File: src/rtl/update_lane_merge.sv
// Packs two bubbly update lanes into one in-order circular buffer
// and presents them as a single valid/ready stream with overflow flag.
module update_lane_merge #(
    parameter int DATA_W = 32,
    parameter int DEPTH  = 16,
    parameter int ADDR_W = 4
) (
    input  logic                clk,
    input  logic                rst,
    input  logic                InputValid_A,
    input  logic                InputValid_B,
    input  logic [DATA_W-1:0]   InDestVid_A,
    input  logic [DATA_W-1:0]   InDestVid_B,
    input  logic [DATA_W-1:0]   InUpdate_A,
    input  logic [DATA_W-1:0]   InUpdate_B,
    output logic                InReady,
    output logic                OutValid,
    input  logic                OutReady,
    output logic [DATA_W-1:0]   OutDestVid,
    output logic [DATA_W-1:0]   OutUpdate,
    output logic [ADDR_W:0]     Count,
    output logic                Overflow
);

    logic [DATA_W-1:0] dest_mem [DEPTH];
    logic [DATA_W-1:0] upd_mem  [DEPTH];

    logic [ADDR_W-1:0] wr_ptr;
    logic [ADDR_W-1:0] rd_ptr;
    logic [ADDR_W:0]   count_q;
    logic              overflow_q;

    logic [ADDR_W:0]   free_slots;
    logic              push_a;
    logic              push_b;
    logic              pop;
    logic [ADDR_W:0]   n_push;
    logic [ADDR_W:0]   n_pop;

    logic              wen0;
    logic              wen1;
    logic [ADDR_W-1:0] waddr0;
    logic [ADDR_W-1:0] waddr1;
    logic [DATA_W-1:0] wdest0;
    logic [DATA_W-1:0] wupd0;

    // Ready needs room for a full two-lane push, so it never looks at valids.
    assign free_slots = (ADDR_W+1)'(DEPTH) - count_q;
    assign InReady    = (free_slots >= (ADDR_W+1)'(2));

    assign push_a = InReady & InputValid_A;
    assign push_b = InReady & InputValid_B;

    assign OutValid = (count_q != '0);
    assign pop      = OutValid & OutReady;

    assign n_push = (ADDR_W+1)'(push_a) + (ADDR_W+1)'(push_b);
    assign n_pop  = (ADDR_W+1)'(pop);

    assign Count    = count_q;
    assign Overflow = overflow_q;

    assign OutDestVid = OutValid ? dest_mem[rd_ptr] : '0;
    assign OutUpdate  = OutValid ? upd_mem[rd_ptr]  : '0;

    // Lane B slides into slot 0 when lane A is idle, leaving no hole.
    always_comb begin
        wen0   = 1'b0;
        wen1   = 1'b0;
        waddr0 = wr_ptr;
        waddr1 = wr_ptr + ADDR_W'(1);
        wdest0 = InDestVid_A;
        wupd0  = InUpdate_A;
        if (push_a) begin
            wen0 = 1'b1;
            wen1 = push_b;
        end else if (push_b) begin
            wen0   = 1'b1;
            wdest0 = InDestVid_B;
            wupd0  = InUpdate_B;
        end
    end

    always_ff @(posedge clk) begin
        if (wen0) begin
            dest_mem[waddr0] <= wdest0;
            upd_mem[waddr0]  <= wupd0;
        end
        if (wen1) begin
            dest_mem[waddr1] <= InDestVid_B;
            upd_mem[waddr1]  <= InUpdate_B;
        end
    end

    always_ff @(posedge clk) begin
        if (rst) begin
            wr_ptr     <= '0;
            rd_ptr     <= '0;
            count_q    <= '0;
            overflow_q <= 1'b0;
        end else begin
            wr_ptr  <= wr_ptr + n_push[ADDR_W-1:0];
            count_q <= count_q + n_push - n_pop;
            if (pop) begin
                rd_ptr <= rd_ptr + ADDR_W'(1);
            end
            if (!InReady && (InputValid_A || InputValid_B)) begin
                overflow_q <= 1'b1;
            end
        end
    end

endmodule

File: config.mk
export PLATFORM = ihp-sg13g2
export DESIGN_NAME = update_lane_merge
export DESIGN_NICKNAME = d
export VERILOG_FILES = /design/src/rtl/update_lane_merge.sv
export SDC_FILE = /design/constraint.sdc
export NUM_CORES = 2
export LEC_CHECK = 0
export BUFFER_PORTS_ARGS = -buffer_cell sg13g2_buf_2
export CAP_MARGIN = 20
export CORE_MARGIN = 25
export CORE_UTILIZATION = 65
export DETAILED_ROUTE_END_ITERATION = 6
export PLACE_DENSITY = 0.87
export SLEW_MARGIN = 5
export SYNTH_ARGS = -nofsm -noshare
export SYNTH_HDL_FRONTEND = slang
export SYNTH_SLANG_ARGS = --single-unit
export TNS_END_PERCENT = 5
File: constraint.sdc
create_clock -name clk -period 4.05 [get_ports clk]
set_input_delay 0.2025 -clock clk [delete_from_list [all_inputs] [get_ports clk]]
set_output_delay 0.2025 -clock clk [all_outputs]
set_load 0.05 [all_outputs]
==> impl_metrics.ini <==
[run_status]
status = finished with violations
violations = fanout limit

[sta]
worst_pin_slew_ps = 693
maxSlewHeadroom_pct = 72.4
setup_viol = 0
finalHoldWorstSlack_ps = 69.0
fin_crit_sh_pct = 83.2
max_freq_ghz = 0.297
min_period_ps = 3370
grt_setup_unrepaired = false
finalClockSkew_ps = 36.5
drv_fanout = 1
slew_violations = 0
hold_viol_final = 0
fin_tns_setup_ps = 0

[setup_path]
reg2reg_from = Count[2]
cp_top_family = buffers and inverters
crit_cells = 14
worstSetupPathType = register to register
critPathBufInv = 8
cp_cell_sequence = buf_1 -> nor4_2 -> mux2_2 -> buf_1 -> buf_1 -> buf_1 -> buf_1 -> nor3_1 -> nor2_2 -> buf_1 -> buf_1 -> a22oi_1 -> o21ai_1 -> dlygate4sd3_1
worstSetupStartpointType = register
cp_slowest_cell = dlygate4sd3_1
crit_arrival_ps = 3690
cp_slowest_stage_delay_ps = 400
crit_path_max_fanout = 8
end_kind = register
cp-startpoint = Count[2]
cp.required_ps = 4370
worst_r2r_path_depth = 14
crit_path_frequent_cell = buf_1

[cts]
clk_path_buf_depth = 4
clk_latency_ps = 440
ctsResizeCount = 0
htree_levels = 5
clock-sinks = 1042
cts_buffers = 180
cts_root_buffer = buf_16
cts_tree = done
path_clk_slew_ps = 30

[placement]
dp.cells = 5913
gp_congestion = 0.528
port_buffers = 204
place_hpwl_um = 194000

[synth]
synth_top_cell_area_share_pct = 51.4
synthCells = 4514
yosysWarningCount = 1
seq_area_frac_synth_pct = 51.4
synth_area_per_cell_um2 = 22.0
ys_ff_latch = 1042
synth_cell_types = 40
synth_top_area_cell = dfrbpq_1
yosys-top-cells-area = dfrbpq_1 (51%), mux4_1 (12%), a22oi_1 (11%), o21ai_1 (9.4%), buf_16 (3.5%)
synth_flop_cell = dfrbpq_1
syn_area_um2 = 99400

[die]
initial_core_util_pct = 65.4
n_tap_cell = 0
core_um2 = 152000
chipWidth_um = 441
die_area_um2 = 195000
rows = 103
chipHeight_um = 441
io_pins = 205

[grt]
use_metal3_pct = 27.0
grt_max_degree = 17
grt_pass1_vias = 48200
track_usage_pct = 18.8
use_metal4_pct = 4.88
grt.overflow.total = 0
antenna_found_initial = 2
grt_busiest_layer = Metal2
use_metal2_pct = 44.8
grt_first_pass_wirelength_um = 420000

[finish]
fin_util_pct = 74.7
fillers = 5340
area_growth_pct = 14.3
finalNonFillerCells = 6199
drive_gt1_share_pct = 8.41
fin_nets = 6329

[flow_run]
drv_cap = 0

[pwr]
irDropWorstVdd_mv = 9.06
static-leakage-power_nw = 3380
power_density_nw_per_um2 = 315

[routing]
vias = 51800
drc_errors = 0
drt_wl_total_um = 296000
route.antenna.remaining_nets = 0
drt_iter0_drc = 7101
vias_per_cell = 8.35
wl_per_cell_um = 47.7
drt_first_pass_iters = 5

[hold_path]
hold_start = InDestVid_B[6]
holdPathStages = 3
worstHoldPathType = primary input to register
==> worst paths after layout <==
check / slack [ps] / end
setup / recovery: 680 / dest_mem[13][30]
hold / removal: 70 / dest_mem[1][6]
setup reg to reg: 680 / dest_mem[13][30]
hold reg to reg: 310 / Overflow
==> kinds of logic after synthesis <==
group / Yosys count / share of synthesized area [%]
buffers and inverters: 733 / 11.8
DFF: 1042 / 51.4
AOI/OAI and AO/OA: 2139 / 21.7
and+or+nand+nor: 265 / 2.57
xor gates and xnor gates: 11 / 0.161
muxes: 323 / 12.3
other: 1 / 0.00730
==> per-stage QoR <==
stage	instance area [µm²]	setup slack, ps	power, W
finish	114000	679	0.0358
global route	114000	679	0.0365
CTS	113000	828	0.0352
detailed placement	104000	1190	0.0251
global placement	104000	1310	0.0247
floorplan	107000	2380	0.0234
==> cells in the mapped netlist (all sizes together) (8+ instances only) <==
cell and n:
dfrbpq 1042, and2 129, buf 725, o21ai 1034
nor3 32, mux4 319, nor2 38, inv 8
a21oi 78, a22oi 1025, nand3 13, nand2 20
==> sequential cells by signal, indices dropped and copies added (netlist names), named ones only <==
signal / flops
rd_ptr: 4
upd_mem: 512
Overflow: 1
waddr0: 4
dest_mem: 512
Count: 5
==> power by group <==
part           switching [W]  total (W)  internal (W)
Sequential           0.00126     0.0190        0.0177
Combinational        0.00394    0.00679       0.00285
Clock                0.00340     0.0100       0.00661
==> what timing repair did <==
| item | 4_1_cts | 5_1_grt |
|---|---|---|
| hold endpoints to repair | 90 | 59 |
| hold buffers | 74 | 27 |
| setup buffers | 0 | 0 |
==> layout by cell type (no fill, tap or decap), drive strengths merged, types with 3 or more instances in the layout <==
| cell type | count |
|---|---|
| inv | 8 |
| and2 | 129 |
| o21ai | 1034 |
| nor4 | 4 |
| xor2 | 7 |
| xnor2 | 4 |
| nand4 | 4 |
| nor2 | 38 |
| dfrbpq | 1042 |
| a22oi | 1025 |
| dlygate4sd3 | 101 |
| mux4 | 319 |
| nor2b | 5 |
| or3 | 4 |
| tiehi | 1042 |
| a21oi | 78 |
| or2 | 7 |
| nand2b | 4 |
| and3 | 3 |
| nand2 | 20 |
| buf | 1267 |
| nand3 | 13 |
| mux2 | 4 |
| nor3 | 32 |
==> tightest hold or removal path, stage by stage <==
cell,delay (ps)
buf_2,90
a22oi_1,90
o21ai_1,50
==> layout make-up <==
type / instances / area [µm²] / share of cell area, %
multi-input combinational: 2738 / 36600 / 32.2
tie: 1042 / 7560 / 6.66
antenna: 1 / 5.44 / 0.00479
timing repair buffer: 1184 / 9960 / 8.77
inverter: 8 / 58.1 / 0.0511
sequential: 1042 / 51000 / 45.0
clock buffer: 184 / 8350 / 7.35
==> per-layer routing <==
layer	wire, µm	share of wire, %	vias up
Metal5	4600	1.6	-
Metal4	49900	17	392
Metal3	118000	40	5891
Metal2	124000	42	24600
Metal1	-	-	20900
(Power assumes the default switching activity.)
